[config.mk]
export PLATFORM = asap7
export DESIGN_NAME = ifu_fetch_stage_flat
export DESIGN_NICKNAME = d
export VERILOG_FILES = /design/src/rtl/ifu_fetch_stage_if.sv /design/src/rtl/ifu_fetch_stage.sv /design/src/flat_wrapper.sv
export SDC_FILE = /design/constraint.sdc
export NUM_CORES = 1
export LEC_CHECK = 0
export BUFFER_PORTS_ARGS = -buffer_cell BUFx2_ASAP7_75t_R
export CORE_UTILIZATION = 35
export CORNER = TC
export DETAILED_ROUTE_END_ITERATION = 7
export HOLD_SLACK_MARGIN = 5.0
export MAX_ROUTING_LAYER = M5
export PLACE_DENSITY = 0.65
export SLEW_MARGIN = 20
export SYNTH_ARGS = -nofsm -noshare
export SYNTH_HDL_FRONTEND = slang
export SYNTH_SLANG_ARGS = --single-unit
export TNS_END_PERCENT = 100
[constraint.sdc]
# times in ps, capacitances in fF
create_clock -name clk -period 943 [get_ports clk]
set_clock_uncertainty 15 [all_clocks]
set_input_delay 188.6 -clock clk [delete_from_list [all_inputs] [get_ports clk]]
set_output_delay 188.6 -clock clk [all_outputs]
set_load 10 [all_outputs]
[src/rtl/ifu_fetch_stage_if.sv]
// ifu_fetch_stage_if: instruction-memory request/ready port between the fetch stage and memory
interface ifu_fetch_stage_if;
  logic        imem_req;
  logic [31:0] imem_addr;
  logic [31:0] imem_rdata;
  logic        imem_ready;
  modport master (output imem_req, imem_addr, input imem_rdata, imem_ready);
  modport slave  (input imem_req, imem_addr, output imem_rdata, imem_ready);
endinterface

[src/rtl/ifu_fetch_stage.sv]
// ifu_fetch_stage: F-stage PC, instruction fetch with wait/stall tolerance, and the F/D pipeline register
module ifu_fetch_stage #(
  parameter logic [31:0] PC_RESET = 32'h0000_3000,
  parameter logic [31:0] IM_BASE  = 32'h0000_3000,
  parameter logic [31:0] IM_LIMIT = 32'h0000_6FFC
) (
  input  logic                      clk,
  input  logic                      reset,
  input  logic                      stall,
  input  logic                      npc_sel,
  input  logic [31:0]               NPC,
  ifu_fetch_stage_if.master         imem,
  output logic [31:0]               PC_F,
  output logic [31:0]               Instr_D,
  output logic [31:0]               PC_D,
  output logic                      valid_D,
  output logic                      exc_adel_D,
  output logic                      fetch_busy
);
  typedef enum logic {FETCH, HOLD} state_t;
  state_t      r_state, w_next;
  logic [31:0] r_pc, r_instr, r_pc_d, r_pend_pc, r_buf;
  logic        r_valid, r_exc, r_pend_v;
  logic        w_bad, w_avail, w_fire, w_capture;
  logic [31:0] w_word;
  assign w_bad      = (r_pc[1:0] != 2'b00) || (r_pc < IM_BASE) || (r_pc > IM_LIMIT);
  assign w_avail    = (r_state == FETCH && (imem.imem_ready || w_bad)) || r_state == HOLD;
  assign w_word     = (r_state == HOLD) ? r_buf : (w_bad ? 32'd0 : imem.imem_rdata);
  assign w_fire     = w_avail && !stall;
  assign w_capture  = r_state == FETCH && imem.imem_ready && stall && !w_bad;
  assign imem.imem_req  = r_state == FETCH && !w_bad;
  assign imem.imem_addr = r_pc;
  assign fetch_busy = r_state == FETCH && !imem.imem_ready && !w_bad;
  assign PC_F       = r_pc;
  assign Instr_D    = r_instr;
  assign PC_D       = r_pc_d;
  assign valid_D    = r_valid;
  assign exc_adel_D = r_exc;
  always_comb begin
    w_next = w_capture ? HOLD : (r_state == HOLD && !stall) ? FETCH : r_state;
  end
  always_ff @(posedge clk) begin
    if (reset) r_state <= FETCH;
    else       r_state <= w_next;
  end
  always_ff @(posedge clk) begin
    if (reset) begin
      r_pc      <= PC_RESET;
      r_instr   <= '0;
      r_pc_d    <= '0;
      r_valid   <= 1'b0;
      r_exc     <= 1'b0;
      r_pend_v  <= 1'b0;
      r_pend_pc <= '0;
      r_buf     <= '0;
    end else begin
      if (!stall) begin
        r_instr <= w_fire ? w_word : 32'd0;
        r_pc_d  <= r_pc;
        r_valid <= w_fire;
        r_exc   <= w_fire && w_bad;
      end
      // a redirect seen while F has nothing to hand over is kept until the delay slot leaves F
      if (w_fire) begin
        r_pc     <= npc_sel ? NPC : (r_pend_v ? r_pend_pc : r_pc + 32'd4);
        r_pend_v <= 1'b0;
      end else if (!stall && npc_sel) begin
        r_pend_v  <= 1'b1;
        r_pend_pc <= NPC;
      end
      if (w_capture) r_buf <= imem.imem_rdata;
    end
  end
endmodule

[src/flat_wrapper.sv]
// flat-port wrapper written by rule: the top's interface ports become plain ports
module ifu_fetch_stage_flat 
#(
  parameter logic [31:0] PC_RESET = 32'h0000_3000,
  parameter logic [31:0] IM_BASE  = 32'h0000_3000,
  parameter logic [31:0] IM_LIMIT = 32'h0000_6FFC
)
  (clk, reset, stall, npc_sel, NPC, PC_F, Instr_D, PC_D, valid_D, exc_adel_D, fetch_busy, imem_imem_req, imem_imem_addr, imem_imem_rdata, imem_imem_ready);
  ifu_fetch_stage_if imem_i ();
  input  logic clk;
  input  logic reset;
  input  logic stall;
  input  logic npc_sel;
  input  logic [31:0] NPC;
  output logic [31:0] PC_F;
  output logic [31:0] Instr_D;
  output logic [31:0] PC_D;
  output logic valid_D;
  output logic exc_adel_D;
  output logic fetch_busy;
  output wire logic [$bits(imem_i.imem_req)-1:0] imem_imem_req;
  output wire logic [$bits(imem_i.imem_addr)-1:0] imem_imem_addr;
  input wire logic [$bits(imem_i.imem_rdata)-1:0] imem_imem_rdata;
  input wire logic [$bits(imem_i.imem_ready)-1:0] imem_imem_ready;
  assign imem_imem_req = imem_i.imem_req;
  assign imem_imem_addr = imem_i.imem_addr;
  assign imem_i.imem_rdata = imem_imem_rdata;
  assign imem_i.imem_ready = imem_imem_ready;
  ifu_fetch_stage #(.PC_RESET(PC_RESET), .IM_BASE(IM_BASE), .IM_LIMIT(IM_LIMIT)) u_core (.clk(clk), .reset(reset), .stall(stall), .npc_sel(npc_sel), .NPC(NPC), .imem(imem_i), .PC_F(PC_F), .Instr_D(Instr_D), .PC_D(PC_D), .valid_D(valid_D), .exc_adel_D(exc_adel_D), .fetch_busy(fetch_busy));
endmodule
[asap7_excerpts/config.mk]
# From asap7/config.mk (excerpt)
# A value set with ?= is a default, which the design's own settings replace.
export DONT_USE_CELLS          = *x1p*_ASAP7* *xp*_ASAP7*
export DONT_USE_CELLS          += SDF* ICG*
export PLACE_DENSITY ?= 0.60
export MIN_ROUTING_LAYER       ?= M2
export MIN_CLK_ROUTING_LAYER   ?= M4
export MAX_ROUTING_LAYER       ?= M7
[asap7_excerpts/tech.lef]
# From asap7/lef/asap7_tech_1x_201209.lef (excerpt)
LAYER M2
  TYPE ROUTING ;
  DIRECTION HORIZONTAL ;
  WIDTH 0.018 ;
  PITCH 0.045 0.036 ;
END M2
LAYER M3
  TYPE ROUTING ;
  DIRECTION VERTICAL ;
  PITCH 0.036 ;
  WIDTH 0.018 ;
END M3
LAYER M4
  TYPE ROUTING ;
  DIRECTION HORIZONTAL ;
  PITCH 0.048 ;
  WIDTH 0.024 ;
END M4
LAYER M5
  TYPE ROUTING ;
  DIRECTION VERTICAL ;
  PITCH 0.048 ;
  WIDTH 0.024 ;
END M5
LAYER M6
  TYPE ROUTING ;
  DIRECTION HORIZONTAL ;
  PITCH 0.064 ;
  WIDTH 0.032 ;
END M6
LAYER M7
  TYPE ROUTING ;
  DIRECTION VERTICAL ;
  PITCH 0.064 ;
  WIDTH 0.032 ;
  TYPE ROUTING ;
  DIRECTION VERTICAL ;
END M7
# From asap7/lef/asap7sc7p5t_28_R_1x_220121a.lef (excerpt)
SITE asap7sc7p5t
  CLASS CORE ;
  SIZE 0.054 BY 0.270 ;
END asap7sc7p5t
[asap7_excerpts/setRC.tcl]
# From asap7/setRC.tcl (excerpt)
# kohm/um and fF/um, for estimates until the routed wires are extracted.
set_layer_rc -layer M2 -resistance 4.62311E-02 -capacitance 1.84542E-01
set_layer_rc -layer M3 -resistance 3.63251E-02 -capacitance 1.53955E-01
set_layer_rc -layer M4 -resistance 2.03083E-02 -capacitance 1.89434E-01
set_layer_rc -layer M5 -resistance 1.93005E-02 -capacitance 1.71593E-01
set_layer_rc -layer M6 -resistance 1.18619E-02 -capacitance 1.76146E-01
set_layer_rc -layer M7 -resistance 1.25311E-02 -capacitance 1.47030E-01
set_wire_rc -signal -resistance 3.23151E-02 -capacitance 1.73323E-01
set_wire_rc -clock -resistance 5.13971E-02 -capacitance 1.44549E-01
[asap7_excerpts/cells.lib]
/* Parts of the Liberty data used for synthesis and timing (excerpt, values as in the source). It
   holds, for a selection of cell families, the type with the most instances after synthesis. Some
   cells of the worst setup path after synthesis are included. Some of that path's arcs have their
   delay table, with only the index points near the path's slews and loads. The other tables are
   samples, cut to their first index points. All files have the units and conditions of the first.
   Other cells, attributes and tables are omitted. */
/* asap7/lib/NLDM/asap7sc7p5t_INVBUF_RVT_TT_nldm_220122.lib.gz */
library (asap7sc7p5t_INVBUF_RVT_TT_nldm_211120) {
  delay_model : table_lookup;
  capacitive_load_unit (1,ff);
  leakage_power_unit : "1pW";
  time_unit : "1ps";
  voltage_unit : "1V";
  input_threshold_pct_fall : 50;
  input_threshold_pct_rise : 50;
  nom_temperature : 25;
  nom_voltage : 0.7;
  output_threshold_pct_fall : 50;
  output_threshold_pct_rise : 50;
  slew_lower_threshold_pct_fall : 10;
  slew_lower_threshold_pct_rise : 10;
  slew_upper_threshold_pct_fall : 90;
  slew_upper_threshold_pct_rise : 90;
  operating_conditions (PVT_0P7V_25C) {
    process : 1;
    temperature : 25;
    voltage : 0.7;
  }
  lu_table_template (delay_template_7x7_x1) {
    variable_1 : input_net_transition;
    variable_2 : total_output_net_capacitance;
  }
  cell (INVx1_ASAP7_75t_R) {
    area : 0.04374;
    leakage_power () {
      value : 51.1588;
    }
    pin (Y) {
      direction : output;
      function : "!A";
      timing () {
        related_pin : "A";
        timing_sense : negative_unate;
        timing_type : combinational;
        cell_rise (delay_template_7x7_x1) {
          index_1 ("5, 10");
          index_2 ("1.44, 2.88, 5.76");
          values ( \
            "9.84125, 15.5755, 26.9756", \
            "11.6159, 17.3129, 28.738" \
          );
        }
      }
    }
    pin (A) {
      direction : input;
      capacitance : 0.619928;
    }
  }
}
/* asap7/lib/NLDM/asap7sc7p5t_OA_RVT_TT_nldm_211120.lib.gz */
library (asap7sc7p5t_OA_RVT_TT_nldm_211120) {
  power_lut_template (power_template_7x7_x1) {
    variable_1 : input_transition_time;
    variable_2 : total_output_net_capacitance;
  }
  cell (OA211x2_ASAP7_75t_R) {
    area : 0.11664;
    leakage_power () {
      value : 158.446;
    }
    pin (Y) {
      direction : output;
      function : "(A1 * B * C) + (A2 * B * C)";
      internal_power () {
        related_pin : "C";
        when : "(!A1 * A2 * B)";
        rise_power (power_template_7x7_x1) {
          index_1 ("5, 10");
          index_2 ("1.44, 2.88, 5.76");
          values ( \
            "0.182451, 0.188444, 0.196101", \
            "0.18054, 0.186668, 0.194851" \
          );
        }
      }
    }
    pin (A1) {
      direction : input;
      capacitance : 0.488092;
    }
    pin (A2) {
      direction : input;
      capacitance : 0.516908;
    }
    pin (B) {
      direction : input;
      capacitance : 0.393812;
    }
    pin (C) {
      direction : input;
      capacitance : 0.404454;
    }
  }
}
/* asap7/lib/NLDM/asap7sc7p5t_SEQ_RVT_TT_nldm_220123.lib */
library (asap7sc7p5t_SEQ_RVT_TT_nldm_220123) {
  power_lut_template (passive_power_template_7x1) {
    variable_1 : input_transition_time;
  }
  cell (DFFHQNx1_ASAP7_75t_R) {
    area : 0.2916;
    leakage_power () {
      value : 229.737;
    }
    pin (QN) {
      direction : output;
      function : "IQN";
    }
    pin (CLK) {
      direction : input;
      capacitance : 0.474736;
      internal_power () {
        when : "(!D * !QN)";
        fall_power (passive_power_template_7x1) {
          index_1 ("5, 10");
          values ( \
            "0.573837, 0.570405" \
          );
        }
      }
    }
    pin (D) {
      direction : input;
      capacitance : 0.558822;
    }
    ff (IQN,IQNN) {
      clocked_on : "CLK";
      next_state : "!D";
    }
  }
}
/* asap7/lib/NLDM/asap7sc7p5t_SIMPLE_RVT_TT_nldm_211120.lib.gz */
library (asap7sc7p5t_SIMPLE_RVT_TT_nldm_211120) {
  lu_table_template (delay_template_7x7_x1) {
    variable_1 : input_net_transition;
    variable_2 : total_output_net_capacitance;
  }
  cell (AND5x1_ASAP7_75t_R) {
    area : 0.11664;
    pin (Y) {
      direction : output;
      function : "(A * B * C * D * E)";
      timing () {
        related_pin : "B";
        timing_sense : positive_unate;
        timing_type : combinational;
        cell_rise (delay_template_7x7_x1) {
          index_1 ("10, 20");
          index_2 ("5.76, 11.52");
          values ( \
            "58.3083, 81.8358", \
            "60.5569, 84.0896" \
          );
        }
      }
    }
    pin (A) {
      direction : input;
      capacitance : 0.515454;
    }
    pin (B) {
      direction : input;
      capacitance : 0.467662;
    }
    pin (C) {
      direction : input;
      capacitance : 0.466734;
    }
    pin (D) {
      direction : input;
      capacitance : 0.468173;
    }
    pin (E) {
      direction : input;
      capacitance : 0.505024;
    }
  }
  cell (NAND2x1_ASAP7_75t_R) {
    area : 0.08748;
    leakage_power () {
      value : 91.2355;
    }
    pin (Y) {
      direction : output;
      function : "(!A) + (!B)";
    }
    pin (A) {
      direction : input;
      capacitance : 0.990183;
    }
    pin (B) {
      direction : input;
      capacitance : 0.990331;
    }
  }
}
* Cells and area after synthesis, for the excerpt's cell types *
instances and area
  cell type                      number  area of all instances (µm²)
  DFFHQNx1                       164     47.822
  INVx1                          154     6.736
  NAND2x1                        109     9.535
  OA211x2                        108     12.597
  AND5x1                         2       0.233
  types not in the excerpt (27)  456     46.160
  all cells                      993     123.084

* Worst setup path after synthesis, arc by arc *
Ideal clock, no wire load.

start of the path
  kind = input port to output port
  input arrival = 188.6 ps

arc by arc
  cell type  timing arc  edge in and out  input transition (ps)  fanout  load capacitance (fF)  arc delay (ps)
  INVx1      A to Y      fall to rise     0.0                    2       1.56                   8.6
  AND5x1     B to Y      rise to rise     15.4                   1       10.00                  76.8

end of the path
  arrival time = 274.0 ps
  data required time = 739.4 ps
  setup slack = 465.4 ps

==> impl_metrics.py <==
metrics = {
    "critical_path": {
        "critPathMaxStageDelay_ps": 93,
        "path_cells": "OR3x1 -> AND4x1 -> BUFx3 -> AND3x1 -> BUFx2",
        "crit_path_top_delay_cell": "DFFHQNx1",
        "cp-start-kind": "flop",
        "worstPathMaxFanout": 36,
        "criticalPathCategory": "flop to primary output",
        "worst_setup_path_end_kind": "primary output",
        "cp.arrival_ps": 385,
        "critPathLaunch": "u_core.PC_F[14]$_SDFFE_PP0P_",
        "r2r_start": "u_core.PC_F[14]$_SDFFE_PP0P_",
        "worstPathRequired_ps": 739,
    },
    "detailed_routing": {
        "route.m4.wl_um": 249,
        "vias": 9438,
        "antenna_left": 0,
        "dr.pass1.iters": 4,
        "wl_m2_mm": 1.22,
        "routedWlPerCell_um": 2.32,
        "wl_mm": 2.92,
        "drtIter0Drc": 256,
        "wl_m3_mm": 1.32,
        "routed.top_layer": "M5",
        "drc_errors": 0,
        "routed_via_density": 7.51,
    },
    "run": {
        "cap_violations": 0,
    },
    "place": {
        "dp_cells": 1222,
        "place.gp.congestion": 0.575,
        "hpwl_mm": 2.00,
        "port_buffers": 200,
    },
    "logic_synthesis": {
        "synth-warning-count": 1,
        "synthesis.nets": 1062,
        "yosysSeqAreaShare_pct": 38.9,
        "synthCells": 993,
        "async_reset_ff_share_pct": 0,
        "synth-seq-cells": 164,
        "ys.flop_type": "DFFHQNx1",
        "syn_area_um2": 123,
        "syn_area_per_cell_um2": 0.124,
        "synth_cell_types": 32,
    },
    "clock_tree": {
        "worstSkewPairLatency_ps": 88,
        "cts_hold_buf": 0,
        "htreeDepth": 4,
        "clkTransAtPathRegs_ps": 17,
        "cts_tree": "built",
        "cts_buffers": 17,
        "post-cts-setup-buffer-count": 0,
        "cts.sinks": 164,
        "clk_path_buf_depth": 2,
        "cts_root_buf": "BUFx4",
        "cts_resized": 0,
    },
    "grt": {
        "gr-total-overflow": 0,
        "grt_max_degree": 72,
        "grt_pass1_vias": 8345,
        "grt_pass1_wl_mm": 4.44,
        "gr-usage-all-layers_pct": 10.5,
    },
    "power_and_ir_drop": {
        "power_density_nw_per_um2": 3890,
        "leakagePower_nw": 125,
        "ir_drop_mv": 1.34,
    },
    "die": {
        "pin_count": 201,
        "num_rows": 69,
        "die_h_um": 20.8,
        "start_util_pct": 35.4,
        "die-area_um2": 431,
        "die_x_um": 20.8,
        "core_area_um2": 348,
    },
    "timing": {
        "hold_viol_final": 0,
        "worstMarginPinSlew_ps": 221,
        "slew_headroom_pct": 30.8,
        "max_freq_mhz": 1700,
        "setup-tns-final_ps": 0,
        "finalSetupViolations": 0,
        "finalCritPeriodShare_pct": 62.5,
        "post-route-min-period_ps": 589,
        "rsz0062_at_grt": "false",
        "slew_viol_final": 0,
    },
    "finish": {
        "drive_gt1_share_pct": 36.0,
        "final_cells": 1256,
        "nets": 1174,
        "area_delta_synth_final_pct": 14.0,
        "diodes": 0,
    },
    "hold_path": {
        "min_path_type": "flop to flop",
        "holdCritStartpoint": "u_core.Instr_D[15]$_SDFFE_PP0N_",
    },
    "status": {
        "status": "finished clean",
    },
}
## power by group
part	internal [mW]	total [mW]	switching [mW]
clock network	0.139	0.223	0.0840
registers	0.215	0.223	0.00801
logic	0.0313	0.0994	0.0680
## synth_stat cells (all sizes together), types with 13 or more instances
library cell / n / share of area, %
OA211: 108 / 10
OR3: 41 / 2.9
DFFHQN: 164 / 39
BUF: 119 / 7.4
AND3: 13 / 0.92
AO21: 35 / 2.5
AOI21: 46 / 4.4
INV: 154 / 5.5
OAI22: 32 / 3.8
NAND2: 109 / 7.7
OR4: 24 / 2.0
AND4: 46 / 3.8
OAI21: 19 / 1.8
OA21: 36 / 3.0
## stage by stage
stage          setup WS [ps]  power, mW  utilization [%]  hold slack, ps  instance area, µm²
3_3_place_gp             307      0.329             38.3            36.9                 133
2_1_floorplan            465      0.311                -            35.7                 123
5_1_grt                  341      0.557             40.3            38.6                 140
4_1_cts                  349      0.548             40.2            37.2                 140
3_5_place_dp             299      0.330             38.3            36.9                 133
6_report                 354      0.545             40.3            36.8                 140
## layer usage
layer	GRT usage, %	vias up
M1	-	3623
M2	19.7	5106
M3	14.8	581
M4	2.46	128
M5	2.58	0
M6	-	0
M7	-	-
## path summary, 6_finish.rpt
| kind | end | slack (ps) | cells past startpoint |
|---|---|---|---|
| worst min-delay path | u_core.Instr_D[15]$_SDFFE_PP0N_ | 37 | 1 |
| worst min register to register | u_core.Instr_D[15]$_SDFFE_PP0N_ | 37 | 1 |
| worst max-delay path | imem_imem_req | 354 | 5 |
| worst max register to register | u_core.r_buf[5]$_SDFFE_PP0P_ | 453 | 6 |
## flip-flops by register name, summed over array words and instances (netlist names)
name and cells:
u_core.PC_D 32, u_core.Instr_D 32, u_core.r_state 1, u_core.exc_adel_D 1
u_core.r_pend_v 1, u_core.r_buf 32, u_core.PC_F 32, u_core.valid_D 1
u_core.r_pend_pc 32
## cell families after synthesis
group / synth area share (%)
buf+inv: 12.9
simple gates: 19.8
compound gates: 28.1
xor+xnor: 0.391
flops: 38.9
## critical path, delay by kind of cell, from the launching register on
kind	cells	cell delay [ps]
and+or+nand+nor	3	105
DFF	1	93
buffers and inverters	2	86
## cell type report
class	count	area, µm²
clock buffer	27	6.09
sequential	164	47.8
timing repair buffer	212	15.7
inverter	154	6.77
multi-input combinational	556	59.4
clock inverter	5	0.467
fill	1733	208
tap	138	4.02
## cell usage in the layout (no fill, tap or decap), drive strengths merged, types with 6 or more instances in the layout
master  count
AND3       13
AND4       46
AO21       35
AOI21      46
AOI211      6
BUF       239
DFFHQN    164
INV       159
NAND2     109
NOR2        6
OA21       36
OA211     108
OAI21      19
OAI22      32
OR3        41
OR4        24
OR5         6
(Power assumes the default switching activity.)
